File: src/rtl/cell_pkt_injector_if.sv
// AXI-Stream style link bundle (32-bit data, tlast) shared by the upstream and
// downstream sides of each Aurora TX link.
interface cell_pkt_injector_if;
  // A beat transfers on a cycle where tvalid and tready are both high. While
  // tvalid is high the master holds tdata/tlast stable until tready is seen.
  logic [31:0] tdata;
  logic        tlast;
  logic        tvalid;
  logic        tready;

  modport master (output tdata, output tlast, output tvalid, input tready);
  modport slave  (input tdata, input tlast, input tvalid, output tready);
endinterface

File: src/rtl/cell_pkt_injector.sv
// CCW/CW link interposer: passes both links through and, on an FAstrobe rising
// edge, injects a burst of fake BPM packets on one link. Optional passthrough
// header cell-index increment: CELL_PKT_INJECTOR_AUTOINC_EN.
module cell_pkt_injector #(
  parameter int PKT_WORDS = 5,
  parameter int GAP       = 2,
  parameter int BW        = 8
) (
  input  logic                clk,
  input  logic                rst,
  input  logic                fa_strobe_i,
  input  logic                out_ccw_i,
  input  logic [4:0]          cell_index_i,
  input  logic [8:0]          fofb_index_i,
  input  logic [BW-1:0]       burst_len_i,
  cell_pkt_injector_if.slave  ccw_up,
  cell_pkt_injector_if.master ccw_dn,
  cell_pkt_injector_if.slave  cw_up,
  cell_pkt_injector_if.master cw_dn,
  output logic                busy_o,
  output logic [BW-1:0]       pkts_sent_o,
  output logic [1:0]          state_o
);
  typedef enum logic [1:0] {
    S_IDLE = 2'd0,
    S_WAIT = 2'd1,
    S_SEND = 2'd2,
    S_GAP  = 2'd3
  } state_e;

  localparam logic [3:0] LAST_BEAT = 4'(PKT_WORDS - 1);

  state_e        state_q, state_d;
  logic          strobe_q;
  logic          sel_ccw_q, sel_ccw_d;
  logic [4:0]    cell_q, cell_d;
  logic [8:0]    fofb_q, fofb_d;
  logic [BW-1:0] burst_q, burst_d;
  logic [BW-1:0] pkts_q, pkts_d;
  logic [3:0]    beat_q, beat_d;
  logic [15:0]   seq_q, seq_d;
  logic [15:0]   gap_q, gap_d;
  logic          in_pkt_ccw_q, in_pkt_ccw_d;
  logic          in_pkt_cw_q, in_pkt_cw_d;

  logic          trig, ovr, ovr_ccw, ovr_cw;
  logic          sel_in_pkt, sel_ready;
  logic          gen_valid, gen_last;
  logic [31:0]   gen_data;
  logic [31:0]   ccw_pt_data, cw_pt_data;

  assign trig       = fa_strobe_i & ~strobe_q;
  assign sel_in_pkt = sel_ccw_q ? in_pkt_ccw_q : in_pkt_cw_q;
  assign sel_ready  = sel_ccw_q ? ccw_dn.tready : cw_dn.tready;

  always_comb begin
    gen_data = 32'hADADFACE;
    gen_last = 1'b0;
    if (beat_q == 4'd0) gen_data = {16'hA5BE, 1'b1, cell_q, 1'b0, fofb_q};
    else if (beat_q == LAST_BEAT) gen_last = 1'b1;
    else gen_data = {seq_q, 12'd0, beat_q};
  end

  always_comb begin
    state_d   = state_q;
    sel_ccw_d = sel_ccw_q;
    cell_d    = cell_q;
    fofb_d    = fofb_q;
    burst_d   = burst_q;
    pkts_d    = pkts_q;
    beat_d    = beat_q;
    seq_d     = seq_q;
    gap_d     = gap_q;
    ovr       = 1'b0;
    gen_valid = 1'b0;
    case (state_q)
      S_IDLE: begin
        if (trig) begin
          sel_ccw_d = out_ccw_i;
          cell_d    = cell_index_i;
          fofb_d    = fofb_index_i;
          burst_d   = (burst_len_i == '0) ? BW'(1) : burst_len_i;
          pkts_d    = '0;
          seq_d     = '0;
          beat_d    = '0;
          state_d   = S_WAIT;
        end
      end
      S_WAIT: begin
        // Grab the link the same cycle it is seen idle so no upstream header slips in.
        if (!sel_in_pkt) begin
          ovr     = 1'b1;
          state_d = S_SEND;
        end
      end
      S_SEND: begin
        ovr       = 1'b1;
        gen_valid = 1'b1;
        if (sel_ready) begin
          if (beat_q == LAST_BEAT) begin
            beat_d = '0;
            pkts_d = pkts_q + 1'b1;
            seq_d  = seq_q + 16'd1;
            gap_d  = '0;
            // Override is held across a zero gap, so the link is known idle.
            if (pkts_d == burst_q) state_d = S_IDLE;
            else if (GAP == 0)     state_d = S_SEND;
            else                   state_d = S_GAP;
          end else begin
            beat_d = beat_q + 4'd1;
          end
        end
      end
      S_GAP: begin
        // The final gap cycle doubles as the idle check, keeping the gap exact.
        if (int'(gap_q) >= GAP - 1) begin
          if (!sel_in_pkt) begin
            ovr     = 1'b1;
            state_d = S_SEND;
          end else begin
            state_d = S_WAIT;
          end
        end else begin
          gap_d = gap_q + 16'd1;
        end
      end
      default: state_d = S_IDLE;
    endcase
  end

  assign ovr_ccw = ovr & sel_ccw_q;
  assign ovr_cw  = ovr & ~sel_ccw_q;

  always_comb begin
    in_pkt_ccw_d = in_pkt_ccw_q;
    in_pkt_cw_d  = in_pkt_cw_q;
    if (ccw_up.tvalid & ccw_dn.tready & ~ovr_ccw) in_pkt_ccw_d = ~ccw_up.tlast;
    if (cw_up.tvalid & cw_dn.tready & ~ovr_cw)    in_pkt_cw_d  = ~cw_up.tlast;
  end

  always_comb begin
    ccw_pt_data = ccw_up.tdata;
    cw_pt_data  = cw_up.tdata;
`ifdef CELL_PKT_INJECTOR_AUTOINC_EN
    if (!in_pkt_ccw_q) ccw_pt_data[14:10] = ccw_up.tdata[14:10] + 5'd1;
    if (!in_pkt_cw_q)  cw_pt_data[14:10]  = cw_up.tdata[14:10] + 5'd1;
`else
`endif
  end

  assign ccw_dn.tdata  = ovr_ccw ? gen_data  : ccw_pt_data;
  assign ccw_dn.tlast  = ovr_ccw ? gen_last  : ccw_up.tlast;
  assign ccw_dn.tvalid = ovr_ccw ? gen_valid : ccw_up.tvalid;
  assign ccw_up.tready = ~ovr_ccw & ccw_dn.tready;
  assign cw_dn.tdata   = ovr_cw  ? gen_data  : cw_pt_data;
  assign cw_dn.tlast   = ovr_cw  ? gen_last  : cw_up.tlast;
  assign cw_dn.tvalid  = ovr_cw  ? gen_valid : cw_up.tvalid;
  assign cw_up.tready  = ~ovr_cw & cw_dn.tready;

  always_ff @(posedge clk or posedge rst) begin
    if (rst) begin
      state_q      <= S_IDLE;
      strobe_q     <= 1'b0;
      sel_ccw_q    <= 1'b0;
      cell_q       <= '0;
      fofb_q       <= '0;
      burst_q      <= '0;
      pkts_q       <= '0;
      beat_q       <= '0;
      seq_q        <= '0;
      gap_q        <= '0;
      in_pkt_ccw_q <= 1'b0;
      in_pkt_cw_q  <= 1'b0;
    end else begin
      state_q      <= state_d;
      strobe_q     <= fa_strobe_i;
      sel_ccw_q    <= sel_ccw_d;
      cell_q       <= cell_d;
      fofb_q       <= fofb_d;
      burst_q      <= burst_d;
      pkts_q       <= pkts_d;
      beat_q       <= beat_d;
      seq_q        <= seq_d;
      gap_q        <= gap_d;
      in_pkt_ccw_q <= in_pkt_ccw_d;
      in_pkt_cw_q  <= in_pkt_cw_d;
    end
  end

  assign busy_o      = (state_q != S_IDLE);
  assign pkts_sent_o = pkts_q;
  assign state_o     = state_q;
endmodule

File: src/flat_wrapper.sv
// flat-port wrapper written by rule: the top's interface ports become plain ports
module cell_pkt_injector_flat 
#(
  parameter int PKT_WORDS = 5,
  parameter int GAP       = 2,
  parameter int BW        = 8
)
  (clk, rst, fa_strobe_i, out_ccw_i, cell_index_i, fofb_index_i, burst_len_i, busy_o, pkts_sent_o, state_o, ccw_up_tdata, ccw_up_tlast, ccw_up_tvalid, ccw_up_tready, ccw_dn_tdata, ccw_dn_tlast, ccw_dn_tvalid, ccw_dn_tready, cw_up_tdata, cw_up_tlast, cw_up_tvalid, cw_up_tready, cw_dn_tdata, cw_dn_tlast, cw_dn_tvalid, cw_dn_tready);
  cell_pkt_injector_if ccw_up_i ();
  cell_pkt_injector_if ccw_dn_i ();
  cell_pkt_injector_if cw_up_i ();
  cell_pkt_injector_if cw_dn_i ();
  input  logic clk;
  input  logic rst;
  input  logic fa_strobe_i;
  input  logic out_ccw_i;
  input  logic [4:0] cell_index_i;
  input  logic [8:0] fofb_index_i;
  input  logic [BW-1:0] burst_len_i;
  output logic busy_o;
  output logic [BW-1:0] pkts_sent_o;
  output logic [1:0] state_o;
  input wire logic [$bits(ccw_up_i.tdata)-1:0] ccw_up_tdata;
  input wire logic [$bits(ccw_up_i.tlast)-1:0] ccw_up_tlast;
  input wire logic [$bits(ccw_up_i.tvalid)-1:0] ccw_up_tvalid;
  output wire logic [$bits(ccw_up_i.tready)-1:0] ccw_up_tready;
  output wire logic [$bits(ccw_dn_i.tdata)-1:0] ccw_dn_tdata;
  output wire logic [$bits(ccw_dn_i.tlast)-1:0] ccw_dn_tlast;
  output wire logic [$bits(ccw_dn_i.tvalid)-1:0] ccw_dn_tvalid;
  input wire logic [$bits(ccw_dn_i.tready)-1:0] ccw_dn_tready;
  input wire logic [$bits(cw_up_i.tdata)-1:0] cw_up_tdata;
  input wire logic [$bits(cw_up_i.tlast)-1:0] cw_up_tlast;
  input wire logic [$bits(cw_up_i.tvalid)-1:0] cw_up_tvalid;
  output wire logic [$bits(cw_up_i.tready)-1:0] cw_up_tready;
  output wire logic [$bits(cw_dn_i.tdata)-1:0] cw_dn_tdata;
  output wire logic [$bits(cw_dn_i.tlast)-1:0] cw_dn_tlast;
  output wire logic [$bits(cw_dn_i.tvalid)-1:0] cw_dn_tvalid;
  input wire logic [$bits(cw_dn_i.tready)-1:0] cw_dn_tready;
  assign ccw_up_i.tdata = ccw_up_tdata;
  assign ccw_up_i.tlast = ccw_up_tlast;
  assign ccw_up_i.tvalid = ccw_up_tvalid;
  assign ccw_up_tready = ccw_up_i.tready;
  assign ccw_dn_tdata = ccw_dn_i.tdata;
  assign ccw_dn_tlast = ccw_dn_i.tlast;
  assign ccw_dn_tvalid = ccw_dn_i.tvalid;
  assign ccw_dn_i.tready = ccw_dn_tready;
  assign cw_up_i.tdata = cw_up_tdata;
  assign cw_up_i.tlast = cw_up_tlast;
  assign cw_up_i.tvalid = cw_up_tvalid;
  assign cw_up_tready = cw_up_i.tready;
  assign cw_dn_tdata = cw_dn_i.tdata;
  assign cw_dn_tlast = cw_dn_i.tlast;
  assign cw_dn_tvalid = cw_dn_i.tvalid;
  assign cw_dn_i.tready = cw_dn_tready;
  cell_pkt_injector #(.PKT_WORDS(PKT_WORDS), .GAP(GAP), .BW(BW)) u_core (.clk(clk), .rst(rst), .fa_strobe_i(fa_strobe_i), .out_ccw_i(out_ccw_i), .cell_index_i(cell_index_i), .fofb_index_i(fofb_index_i), .burst_len_i(burst_len_i), .ccw_up(ccw_up_i), .ccw_dn(ccw_dn_i), .cw_up(cw_up_i), .cw_dn(cw_dn_i), .busy_o(busy_o), .pkts_sent_o(pkts_sent_o), .state_o(state_o));
endmodule
File: config.mk
export PLATFORM = asap7
export DESIGN_NAME = cell_pkt_injector_flat
export DESIGN_NICKNAME = d
export VERILOG_FILES = /design/src/rtl/cell_pkt_injector_if.sv /design/src/rtl/cell_pkt_injector.sv /design/src/flat_wrapper.sv
export SDC_FILE = /design/constraint.sdc
export NUM_CORES = 1
export LEC_CHECK = 0
export BUFFER_PORTS_ARGS = -buffer_cell BUFx4_ASAP7_75t_R
export CORE_ASPECT_RATIO = 1.5
export CORE_UTILIZATION = 53
export CORNER = BC
export DETAILED_ROUTE_END_ITERATION = 6
export PLACE_DENSITY_LB_ADDON = 0.1
export SLEW_MARGIN = 20
export SYNTH_ARGS = -nofsm -noshare
export SYNTH_HDL_FRONTEND = slang
export SYNTH_SLANG_ARGS = --single-unit
File: constraint.sdc
# times in ps, capacitances in fF
create_clock -name clk -period 370 [get_ports clk]
set_input_delay 74 -clock clk [delete_from_list [all_inputs] [get_ports clk]]
set_output_delay 74 -clock clk [all_outputs]
set_load 1 [all_outputs]
# Word-level counts from Yosys, hierarchy flattened
# Index checks and enable logic that the tools add are counted.
[classes]
eq_ne = 11
mux = 41
reduce_logical = 11
magnitude_cmp = 1
n_bitwise = 15
add_sub_neg = 4
[op_table]
columns = ["op", "count"]
rows = [
  ["$mux W32", 4],
  ["$mux W16", 6],
  ["$pmux W16 S2", 2],
  ["$add A16 B1 Y16 const B", 2],
  ["$mux W8", 4],
  ["$ge A16 B1 Y1 const B", 1],
  ["$pmux W8 S2", 1],
  ["$mux W2", 7],
  ["$mux W4", 3],
  ["$mux W1", 11],
  ["$and A1 B1 Y1", 9],
  ["$add A8 B1 Y8 const B", 1],
  ["$eq A8 B8 Y1", 1],
  ["$logic_not A8 Y1", 1],
  ["$ne A2 B1 Y1 const B", 4],
  ["$pmux W2 S4", 1],
  ["$pmux W4 S2", 1],
  ["$reduce_and A4 Y1", 2],
  ["$not A1 Y1", 6],
  ["$reduce_bool A2 Y1", 3],
  ["$reduce_and A5 Y1", 1],
  ["$add A4 B1 Y4 const B", 1],
  ["$eq A2 B2 Y1 const B", 2],
  ["$eq A4 B3 Y1 const B", 1],
  ["other kinds (7)", 8],
]
[word_totals]
out_inout_bits = 81
inputBits = 96
elab_cells = 95
reg_bits = 72

# Depth between registers and ports, before layout
# Gate-level depths: netlist of run 1.
[logic_depth]
ltp_word = 7
depth_mapped = 8
depth_no_buf = 6

# Least setup slack after synthesis of run 1
# OpenSTA, ideal clock, no wires.
[synth_path]
path_type = "flip-flop to output port"
startpoint = "register u_core.gap_q[9]"
endpoint = "output port ccw_up_tready"
n_path_buf = 2
slack_ps = 78.5
stages_incl_launch_ff = 8
required_ps = 296.0
t_arrival_ps = 217.5
cell_sequence = "DFFASRHQNx1 -> AND4x1 -> AND5x1 -> NAND3x1 -> NAND3x1 -> BUFx3 -> BUFx2 -> AND2x2"
[synth_between]
elab_chain_len = 6
[synth_lines]
columns = ["element", "line_no", "rtl"]
rows = [
  ["from (decl)", "cell_pkt_injector.sv:42", "logic [15:0] gap_q, gap_d;"],
  ["from (signal assigned)", "cell_pkt_injector.sv:184", "gap_q <= gap_d;"],
  ["$ge A16 B1 Y1", "cell_pkt_injector.sv:116", "if (int'(gap_q) >= GAP - 1) begin"],
  ["$mux W1", "cell_pkt_injector.sv:116", ""],
  ["$pmux W1 S3", "cell_pkt_injector.sv:76", "case (state_q)"],
  ["$and A1 B1 Y1", "cell_pkt_injector.sv:131", "assign ovr_ccw = ovr & sel_ccw_q;"],
  ["$not A1 Y1", "cell_pkt_injector.sv:154", "assign ccw_up.tready = ~ovr_ccw & ccw_dn.tready;"],
  ["$and A1 B1 Y1", "cell_pkt_injector.sv:154", ""],
  ["to (decl)", "flat_wrapper.sv:26", "output wire logic [$bits(ccw_up_i.tready)-1:0] ccw_up_tready;"],
]
# Every way passes these cells.

# Worst setup path after layout of run 1
[layout_path]
startpoint = "register u_core.gap_q[1]"
endpoint = "output port cw_dn_tdata[26]"
[layout_between]
elab_chain_len = 5
[layout_lines]
columns = ["element", "line_no", "rtl"]
rows = [
  ["$ge A16 B1 Y1", "cell_pkt_injector.sv:116", ""],
  ["$mux W1", "cell_pkt_injector.sv:116", ""],
  ["$pmux W1 S3", "cell_pkt_injector.sv:76", ""],
  ["$and A1 B1 Y1", "cell_pkt_injector.sv:132", "assign ovr_cw = ovr & ~sel_ccw_q;"],
  ["$mux W32", "cell_pkt_injector.sv:155", "assign cw_dn.tdata = ovr_cw ? gen_data : cw_pt_data;"],
  ["to (decl)", "flat_wrapper.sv:35", "output wire logic [$bits(cw_dn_i.tdata)-1:0] cw_dn_tdata;"],
]
# Every way passes these cells.

==> results.toml, run 1 <==
[detailed_routing]
vias = 6077
wirelength_m2_um = 589
wl_per_cell_um = 2.02
remaining_drc_errors = 0
firstDrtPassIters = 2
route.m4.wl_um = 246
drt_wl_total_mm = 1.77
detailroute.wirelength.m3_um = 856
final_antenna_net_count = 0
avgViaCountPerCell = 6.94
drt_iter0_markers = 124

[logic_synthesis]
yosys_warnings = 1
postSynthAreaPerCell_sq_um = 0.132
synth-seq-area-share_pct = 39.0
synthesis.area_sq_um = 70.0
synthDistinctLibCells = 28
ys_ff_latch = 72
post_synth_inst_count = 530

[timing]
fin_skew_ps = 3.58
drv_slew = 0
final.setup.tns_ps = 0
fin_crit_ps = 362
finalCritPeriodShare_pct = 98.0
report.final.hold_viol_count = 0
timing.slew.headroom_pct = 28.7
worst_slew_pin_slew_ps = 228
max_frequency_mhz = 2760
final-setup-viol-count = 0
rsz0062_at_grt = "yes"
final_critical_path_setup_slack_ps = 7.54

[die]
design.die.area_sq_um = 183
core_sq_um = 129
initial_utilization_pct = 54.4
die_width_um = 11.4
die_h_um = 16.1
core.rowCount = 51
design.portCount = 177

[cells_and_area]
antennaDiodeCount = 0
syn_to_final_growth_pct = 35.9
nNetsFinal = 866
final_layout_size_suffix_gt1_share_pct = 39.3

[clocking]
clk_latency_ps = 48
tritoncts = "done"
clock_sink_count = 72
clk_path_buf_depth = 2
cts_inserted_buffers = 9
cts.hold.buffers_added = 0
clkSlewWorstSetupHoldPaths_ps = 19
cell_chosen_for_the_clock_root = "BUFx4"
ctsHtreeMaxLevel = 3

[place]
place_ws_ps = 44.9
portBuffers = 176
hpwlAfterDp_mm = 1.34
routabilityCongestion = 0.566

[setup_path]
timing.critical_path.to_type = "primary output"
crit_arrival_ps = 288
nature_of_the_critical_path_startpoint = "flip-flop"
critPathMaxFanout = 26
worst_ep_required_time_ps = 296
worst_r2r_startpoint = "u_core.beat_q[0]$_DFFE_PP0P_"
timing.critical_path.from = "u_core.gap_q[1]$_DFFE_PP0P_"
critPathKind = "reg2out"
timing.reg2reg.setup_slack_ps = 77

[run]
number_of_maximum_capacitance_constraint_violations = 0

[global_routing]
grt_pass1_vias = 5518
grt_util_all_layers_pct = 11.5
overflow = 0
grt_start_max_net_pins = 73
grt_pass1_wl_mm = 2.75

[status]
run_status = "completed"

[power_and_ir_drop]
ir_drop_mv = 7.18
power-per-cell-area_nw_per_um2 = 22300
total_leakage_power_nw = 51.9
total_chip_power_mw = 2.12

[hold_path]
hold_class = "in2reg"
timing.hold.worst.start = "fa_strobe_i"
-- state kept, by name, indices dropped and copies added, names as in the netlist --
register and count:
u_core.sel_ccw_q 1, u_core.in_pkt_ccw_q 1, u_core.state_o 2, u_core.burst_q 8, u_core.cell_q 5, u_core.beat_q 4
u_core.seq_q 16, u_core.fofb_q 9, u_core.pkts_sent_o 8, u_core.in_pkt_cw_q 1, u_core.gap_q 16, u_core.strobe_q 1
-- synthesized netlist by cell type, drive strengths merged --
cell | number | share of area, %
AND2 | 22 | 2.8
AND3 | 32 | 4.0
AND4 | 9 | 1.3
AND5 | 4 | 0.67
AO21 | 96 | 12
AO221 | 1 | 0.21
AO32 | 5 | 0.83
AOI21 | 28 | 4.7
BUF | 38 | 4.2
DFFASRHQN | 72 | 39
INV | 30 | 1.9
NAND2 | 29 | 3.6
NAND3 | 4 | 0.92
NOR2 | 40 | 5.0
OA21 | 36 | 5.2
OA211 | 4 | 0.67
OAI21 | 13 | 2.2
OR2 | 5 | 0.62
OR3 | 23 | 2.9
OR4 | 16 | 2.3
OR5 | 3 | 0.50
TIEHI | 1 | 0.062
XNOR2 | 11 | 2.5
XOR2 | 8 | 1.8
-- worst max-delay path, cell delays in order (launching register included) --
cell	delay (ps)
DFFASRHQNx1	50
AND4x1	24
AND5x1	36
NAND3x2	16
NAND3x1	22
BUFx12	26
AOI21x1	13
AO21x1	18
BUFx4	19
-- power breakdown --
part | internal [mW] | switching, mW
combinational | 0.770 | 0.641
clock | 0.0865 | 0.108
sequential | 0.413 | 0.104
total | 1.27 | 0.852
-- cells in the final DEF (no fill, tap or decap), types with 28 or more instances in the layout --
master and n:
AND3x1 32, AO21x1 96, AOI21x1 28, BUFx4 186
DFFASRHQNx1 72, INVx1 28, NAND2x1 28, NOR2x1 38
OA21x2 36, TIEHIx1 72
-- cells by family (layout without fill, tap and decap cells) --
kind of cell              Yosys count  in the layout  synth area share (%)
AOI/OAI and AO/OA                 183            183                  25.8
xor gates and xnor gates           19             19                  4.35
buffers and inverters              68            241                  6.14
DFF                                72             72                  39.0
other                               1             72                0.0625
and+or+nand+nor                   187            187                  24.7
-- final cells by class --
class,count,area [sq um]
well taps,102,2.97
tie cells,72,3.15
clock buffers,11,1.22
clock inverters,4,0.350
repair buffers,196,20.0
multi-input cells,389,38.9
inverters,30,1.34
fillers,716,33.5
flip-flops and latches,72,27.3
-- layer usage --
layer,global-route usage [%],vias up,part of all wire (%)
M7,0,-,0
M6,0,0,0
M5,3.93,0,4.5
M4,3.62,80,14
M3,22.5,473,48
M2,26.6,3265,33
M1,-,2259,-
-- metrics by stage --
stage / hold WS [ps] / cells / utilization (%) / instance area (sq um)
floorplan: 39.3 / 601 / - / 73.1
global placement: 42.1 / 851 / 71.6 / 92.1
detailed placement: 42.8 / 851 / 71.6 / 92.1
CTS: 29.4 / 868 / 73.1 / 94.1
global route: 26.5 / 876 / 74.0 / 95.2
finish: 29.3 / 876 / 74.0 / 95.2
-- final timing paths --
check,end,cells after the start
worst min register to register,u_core.gap_q[2]$_DFFE_PP0P_,1
worst min-delay path,u_core.strobe_q$_DFF_PP0_,1
worst max register to register,u_core.seq_q[7]$_DFFE_PP0P_,7
max in group asynchronous,u_core.state_o[0]$_DFFE_PP0P_,2
min in group asynchronous,u_core.burst_q[2]$_DFFE_PP0P_,2
worst max-delay path,cw_dn_tdata[26],8
-- what timing repair did --
action | 4_1_cts | 5_1_grt
pin swaps | 0 | 2
endpoints found under the setup margin | 32 | 55
setup buffers | 2 | 7
gates resized for setup | 3 | 5
gates cloned | 0 | 1
Power figures use the tool's default switching activity.
==> run 2: changes to the inputs <==
--- a/config.mk
+++ b/config.mk
@@ -10,7 +10,7 @@
 export CORE_UTILIZATION = 53
 export CORNER = BC
 export DETAILED_ROUTE_END_ITERATION = 6
-export PLACE_DENSITY_LB_ADDON = 0.1
+export PLACE_DENSITY_LB_ADDON = 0.05
 export SLEW_MARGIN = 20
 export SYNTH_ARGS = -nofsm -noshare
 export SYNTH_HDL_FRONTEND = slang
==> run 2 against run 1 <==
  * Register-to-register slack worse by 4 ps
  * First-iteration DRC count fell by 1.6%
  * Critical path depth unchanged
  * Clock skew shrank 0.63 ps
  * Sequential power about the same
  * Critical endpoint is now cw_dn_tdata[17]
==> results.toml, run 2 (synthesized netlist as in run 1, its figures left out) <==
[setup_path]
timing.reg2reg.setup_slack_ps = 74
critPathMaxFanout = 19
worst_ep_required_time_ps = 296
timing.critical_path.from = "u_core.gap_q[5]$_DFFE_PP0P_"
worst_r2r_startpoint = "u_core.beat_q[1]$_DFFE_PP0P_"
reg2reg_depth = 6
crit_arrival_ps = 288
critical_path.reg2reg.endpoint = "u_core.gap_q[4]$_DFFE_PP0P_"
critPathKind = "reg2out"
timing.critical_path.to_type = "primary output"
critical_path_sink = "cw_dn_tdata[17]"
nature_of_the_critical_path_startpoint = "flip-flop"

[place]
post_place_cell_area_sq_um = 92.5
hpwlAfterDp_mm = 1.35
portBuffers = 176
routabilityCongestion = 0.564
dpl.cell_count = 855

[die]
design.die.area_sq_um = 183
core.rowCount = 51
core_sq_um = 129
design.portCount = 177
die_h_um = 16.1
die_width_um = 11.4
initial_utilization_pct = 54.4

[detailed_routing]
drt_iter0_markers = 122
route.m4.wl_um = 247
wirelength_m2_um = 582
detailroute.wirelength.m3_um = 857
remaining_drc_errors = 0
avgViaCountPerCell = 6.86
vias = 6019
wl_per_cell_um = 2.00
firstDrtPassIters = 4
final_antenna_net_count = 0
drt_wl_total_mm = 1.76

[power_and_ir_drop]
p_int_mw = 1.32
power.clock.fraction_pct = 10.9
p_seq_share_pct = 23.8
ir_drop_mv = 8.06
swShare_pct = 39.2
power-per-cell-area_nw_per_um2 = 22800
power.switching_uw = 855
combPwrFrac_pct = 65.2
total_leakage_power_nw = 52.7

[cells_and_area]
largest_registers_ranked_by_flip_flop_count = "u_core.gap_q (16), u_core.seq_q (16), u_core.fofb_q (9)"
layout.cells.most_common_list = "186 x BUFx4, 96 x AO21x1, 72 x DFFASRHQNx1, 72 x TIEHIx1, 40 x NOR2x1"
layout.cells.most_common = "BUFx4"
syn_to_final_growth_pct = 36.7
final_layout_size_suffix_gt1_share_pct = 39.2
fin_area_sq_um = 95.7
nNetsFinal = 866
multi_input_comb_area_sq_um = 38.8
layout.cells.non_filler = 877
fillerInstances = 730
postLayoutCoreUtil_pct = 74.4
antennaDiodeCount = 0
seqCellArea_sq_um = 27.3

[timing]
final.setup.tns_ps = 0
fin_crit_ps = 362
timing.slew.headroom_pct = 30.0
fin_skew_ps = 2.96
rsz0062_at_grt = "no"
finalCritPeriodShare_pct = 97.7
hold_ws_ps = 31.3
max_frequency_mhz = 2770
worst_slew_pin_slew_ps = 224
final-setup-viol-count = 0
report.final.hold_viol_count = 0
drv_slew = 0

[clocking]
ctsHtreeMaxLevel = 3
clk_path_buf_depth = 2
tritoncts = "done"
cts.hold.buffers_added = 0
clk_latency_ps = 47
cts_inserted_buffers = 9
clkSlewWorstSetupHoldPaths_ps = 18
cell_chosen_for_the_clock_root = "BUFx4"
clock_sink_count = 72

[hold_path]
holdPathStages = 1
hold_class = "in2reg"

[global_routing]
grt_util_all_layers_pct = 11.5
overflow = 0
grt_pass1_vias = 5643
grt_pass1_wl_mm = 2.74
grt_start_max_net_pins = 73

[run]
number_of_maximum_capacitance_constraint_violations = 0

[status]
run_status = "completed"
run 2: cell types whose count changed in the layout (fill, tap and decap cells not counted), sizes merged:
cell / change
INV: -2
BUF: +3
run 2: timing repair:
action	4_1_cts	5_1_grt
cloned	0	1
setup endpoints to repair	32	24
pin swaps	2	2
gates resized for setup	3	5
setup buffers	2	4
run 2: worst min path at each step:
stage / from / slack (ps) / to
final: fa_strobe_i / 31 / u_core.strobe_q$_DFF_PP0_
after detailed placement: u_core.gap_q[13]$_DFFE_PP0P_ / 42 / u_core.gap_q[13]$_DFFE_PP0P_
after global placement: u_core.in_pkt_ccw_q$_DFFE_PP0P_ / 42 / u_core.in_pkt_ccw_q$_DFFE_PP0P_
after global routing: fa_strobe_i / 29 / u_core.strobe_q$_DFF_PP0_
after floorplan: u_core.gap_q[13]$_DFFE_PP0P_ / 39 / u_core.gap_q[13]$_DFFE_PP0P_
after CTS: fa_strobe_i / 29 / u_core.strobe_q$_DFF_PP0_
run 2: area by class of cell:
type / count / share of cell area, %
tap: 102 / 3.11
clock inverter: 2 / 0.213
timing repair buffer: 196 / 21.0
tie: 72 / 3.29
sequential: 72 / 28.5
multi-input combinational: 389 / 40.6
clock buffer: 14 / 1.95
inverter: 30 / 1.40
run 2: per-layer routing:
metal / global-route usage, % / part of all wire (%)
M7: 0 / 0
M4: 3.21 / 14
M2: 26.6 / 33
M6: 0 / 0
M3: 23.2 / 49
M5: 3.38 / 4.0
run 2: power by group through the flow:
stage                     Clock (mW)  Combinational [mW]  Sequential [mW]
final                          0.238                1.42            0.519
after global routing           0.249                1.48            0.527
after CTS                      0.241                1.39            0.521
after detailed placement           0                1.37            0.530
after global placement             0                1.36            0.527
after floorplan                    0               0.971            0.506
run 2: worst max-delay path, stage by stage (launching register included):
cell and delay (ps):
DFFASRHQNx1 53, AND4x1 25, AND5x1 36, NAND3x2 18, NAND3x2 22, BUFx10 23
NOR2x1 14, AO21x1 17, BUFx4 18
run 2: stage by stage:
| step | worst slack [ps] | total power [mW] |
|---|---|---|
| floorplan | 78.5 | 1.48 |
| global placement | 48.6 | 1.88 |
| detailed placement | 44.8 | 1.90 |
| CTS | 3.52 | 2.15 |
| global route | 1.50 | 2.25 |
| finish | 8.40 | 2.18 |
==> run 3: changes to the inputs <==
--- a/config.mk
+++ b/config.mk
@@ -6,8 +6,10 @@
 export NUM_CORES = 1
 export LEC_CHECK = 0
 export BUFFER_PORTS_ARGS = -buffer_cell BUFx4_ASAP7_75t_R
+export CELL_PAD_IN_SITES_DETAIL_PLACEMENT = 0
+export CELL_PAD_IN_SITES_GLOBAL_PLACEMENT = 1
 export CORE_ASPECT_RATIO = 1.5
-export CORE_UTILIZATION = 53
+export CORE_UTILIZATION = 40
 export CORNER = BC
 export DETAILED_ROUTE_END_ITERATION = 6
 export PLACE_DENSITY_LB_ADDON = 0.05
==> run 3 against run 2 <==
  * First-iteration DRC count down 11%
  * Cell area increased by 0.33%
  * Total power fell by 1.4%
  * Via count down 1.2%
  * Critical path type unchanged
  * Largest cell class unchanged
  * Largest power group unchanged
  * Highest routed layer unchanged
==> results.toml, run 3 (synthesized netlist as in run 1, its figures left out) <==
[setup_path]
cpPeakStageDelay_ps = 56
timing.reg2reg.setup_slack_ps = 93
cp_cell_sequence = "INVx2 -> AND5x1 -> NAND3x2 -> NAND3x2 -> BUFx10 -> NOR2x1 -> AO21x1 -> BUFx4"
nature_of_the_critical_path_startpoint = "flip-flop"
worst_ep_required_time_ps = 296
crit_arrival_ps = 290
critPathMaxFanout = 34
crit_path_frequent_cell = "NAND3x2"
timing.critical_path.to_type = "primary output"
slowest_cell_on_the_critical_path = "DFFASRHQNx1"
critPathKind = "reg2out"

[power_and_ir_drop]
power.clock.fraction_pct = 10.5
power.switching_uw = 850
total_leakage_power_nw = 52.5
power-per-cell-area_nw_per_um2 = 22400
total_chip_power_mw = 2.15
swShare_pct = 39.5
p_int_mw = 1.30
combPwrFrac_pct = 65.3
p_seq_share_pct = 24.1
ir_drop_mv = 9.52

[detailed_routing]
route.m4.wl_um = 177
detailroute.wirelength.m3_um = 857
firstDrtPassIters = 4
wirelength_m2_um = 739
final_antenna_net_count = 0
vias = 5945
wl_per_cell_um = 2.05
remaining_drc_errors = 0
avgViaCountPerCell = 6.66
drt_iter0_markers = 109
drt_wl_total_mm = 1.83

[die]
core.rowCount = 59
die_h_um = 18.2
design.die.area_sq_um = 233
die_width_um = 12.8
initial_utilization_pct = 40.9
core_sq_um = 171
design.portCount = 177

[global_routing]
grt_util_all_layers_pct = 9.49
overflow = 0
grt_pass1_wl_mm = 2.86
grt_start_max_net_pins = 46
grt_pass1_vias = 5427

[clocking]
cell_chosen_for_the_clock_root = "BUFx4"
clkSlewWorstSetupHoldPaths_ps = 18
clk_latency_ps = 47
tritoncts = "done"
clock_sink_count = 72
cts_inserted_buffers = 9
clk_path_buf_depth = 2
ctsHtreeMaxLevel = 3

[timing]
finalCritPeriodShare_pct = 98.4
fin_skew_ps = 3.11
final-setup-viol-count = 0
worst_slew_pin_slew_ps = 153
report.final.hold_viol_count = 0
drv_slew = 0
timing.slew.headroom_pct = 52.3
max_frequency_mhz = 2750
rsz0062_at_grt = "yes"
fin_crit_ps = 364
hold_ws_ps = 30.1

[place]
hpwlAfterDp_mm = 1.42
post_place_cell_area_sq_um = 93.2
routabilityCongestion = 0.542
portBuffers = 176

[run]
number_of_maximum_capacitance_constraint_violations = 0

[cells_and_area]
layout.cells.most_common_list = "185 x BUFx4, 96 x AO21x1, 72 x DFFASRHQNx1, 72 x TIEHIx1, 40 x NOR2x1"
final_layout_size_suffix_gt1_share_pct = 39.2
fin_area_sq_um = 96.1
nNetsFinal = 867
layout.cells.most_common = "BUFx4"
largest_registers_ranked_by_flip_flop_count = "u_core.gap_q (16), u_core.seq_q (16), u_core.fofb_q (9)"
antennaDiodeCount = 0
syn_to_final_growth_pct = 37.2

[status]
run_status = "completed"

[hold_path]
hold_class = "in2reg"
-- run 3: cell types whose count changed in the layout (fill, tap and decap cells not counted) --
cell / previous run / this run
BUFx6f: 1 / 3
BUFx12f: 1 / 0
BUFx2: 1 / 0
BUFx4: 186 / 185
BUFx4f: 0 / 1
BUFx8: 1 / 0
INVx3: 0 / 1
INVx4: 0 / 1
INVx5: 2 / 1
-- run 3: per-stage QoR --
| stage | setup TNS [ps] | instances | setup WS (ps) | util (%) |
|---|---|---|---|---|
| after detailed placement | 0 | 870 | 35.9 | 54.4 |
| after global routing | -1.59 | 893 | -1.59 | 56.1 |
| after global placement | 0 | 870 | 40.2 | 54.4 |
| final | 0 | 893 | 5.86 | 56.1 |
| after CTS | 0 | 886 | 2.57 | 55.7 |
| after floorplan | 0 | 601 | 78.5 | - |
-- run 3: worst paths after layout --
kind,cells after the start,endpoint,startpoint
hold / removal,1,u_core.strobe_q$_DFF_PP0_,fa_strobe_i
max in group asynchronous,3,u_core.fofb_q[7]$_DFFE_PP0P_,rst
setup reg to reg,6,u_core.gap_q[13]$_DFFE_PP0P_,u_core.beat_q[1]$_DFFE_PP0P_
setup / recovery,8,ccw_dn_tdata[17],u_core.state_o[1]$_DFFE_PP0P_
min in group asynchronous,2,u_core.pkts_sent_o[2]$_DFFE_PP0P_,rst
hold reg to reg,1,u_core.burst_q[0]$_DFFE_PP0P_,u_core.burst_q[0]$_DFFE_PP0P_
-- run 3: repair_timing --
item                       4_1_cts  5_1_grt
setup endpoints to repair       62       32
hold buffers                     0        0
pin swaps                        1        2
gates resized for setup          2        2
setup buffers                    1        7
-- run 3: routing by layer --
layer / share of wire, % / global-route usage, %
M3: 47 / 18.5
M5: 3.2 / 2.46
M2: 40 / 22.9
M4: 9.7 / 2.55
M7: 0 / 0
M6: 0 / 0
-- run 3: worst max-delay path, delay by kind of cell (launching register included) --
kind,cells,cell delay (ps)
AO/OA/AOI/OAI,1,17
buffers and inverters,3,64
flip-flops,1,56
AND/OR/NAND/NOR,4,88
-- run 3: area by class of cell --
cell class,instances,area [sq um]
Tap cell,118,3.44
Inverter,30,1.34
Timing Repair Buffer,197,20.1
Fill cell,960,75.1
Tie cell,72,3.15
Clock buffer,12,1.62
Clock inverter,3,0.262
Multi-Input combinational cell,389,38.8
Sequential cell,72,27.3
-- run 3: power groups by stage --
stage / combinational [mW] / clock [mW] / sequential (mW)
final: 1.40 / 0.226 / 0.519
after global routing: 1.47 / 0.238 / 0.527
after CTS: 1.38 / 0.229 / 0.523
after detailed placement: 1.38 / 0 / 0.530
after global placement: 1.37 / 0 / 0.528
after floorplan: 0.971 / 0 / 0.506
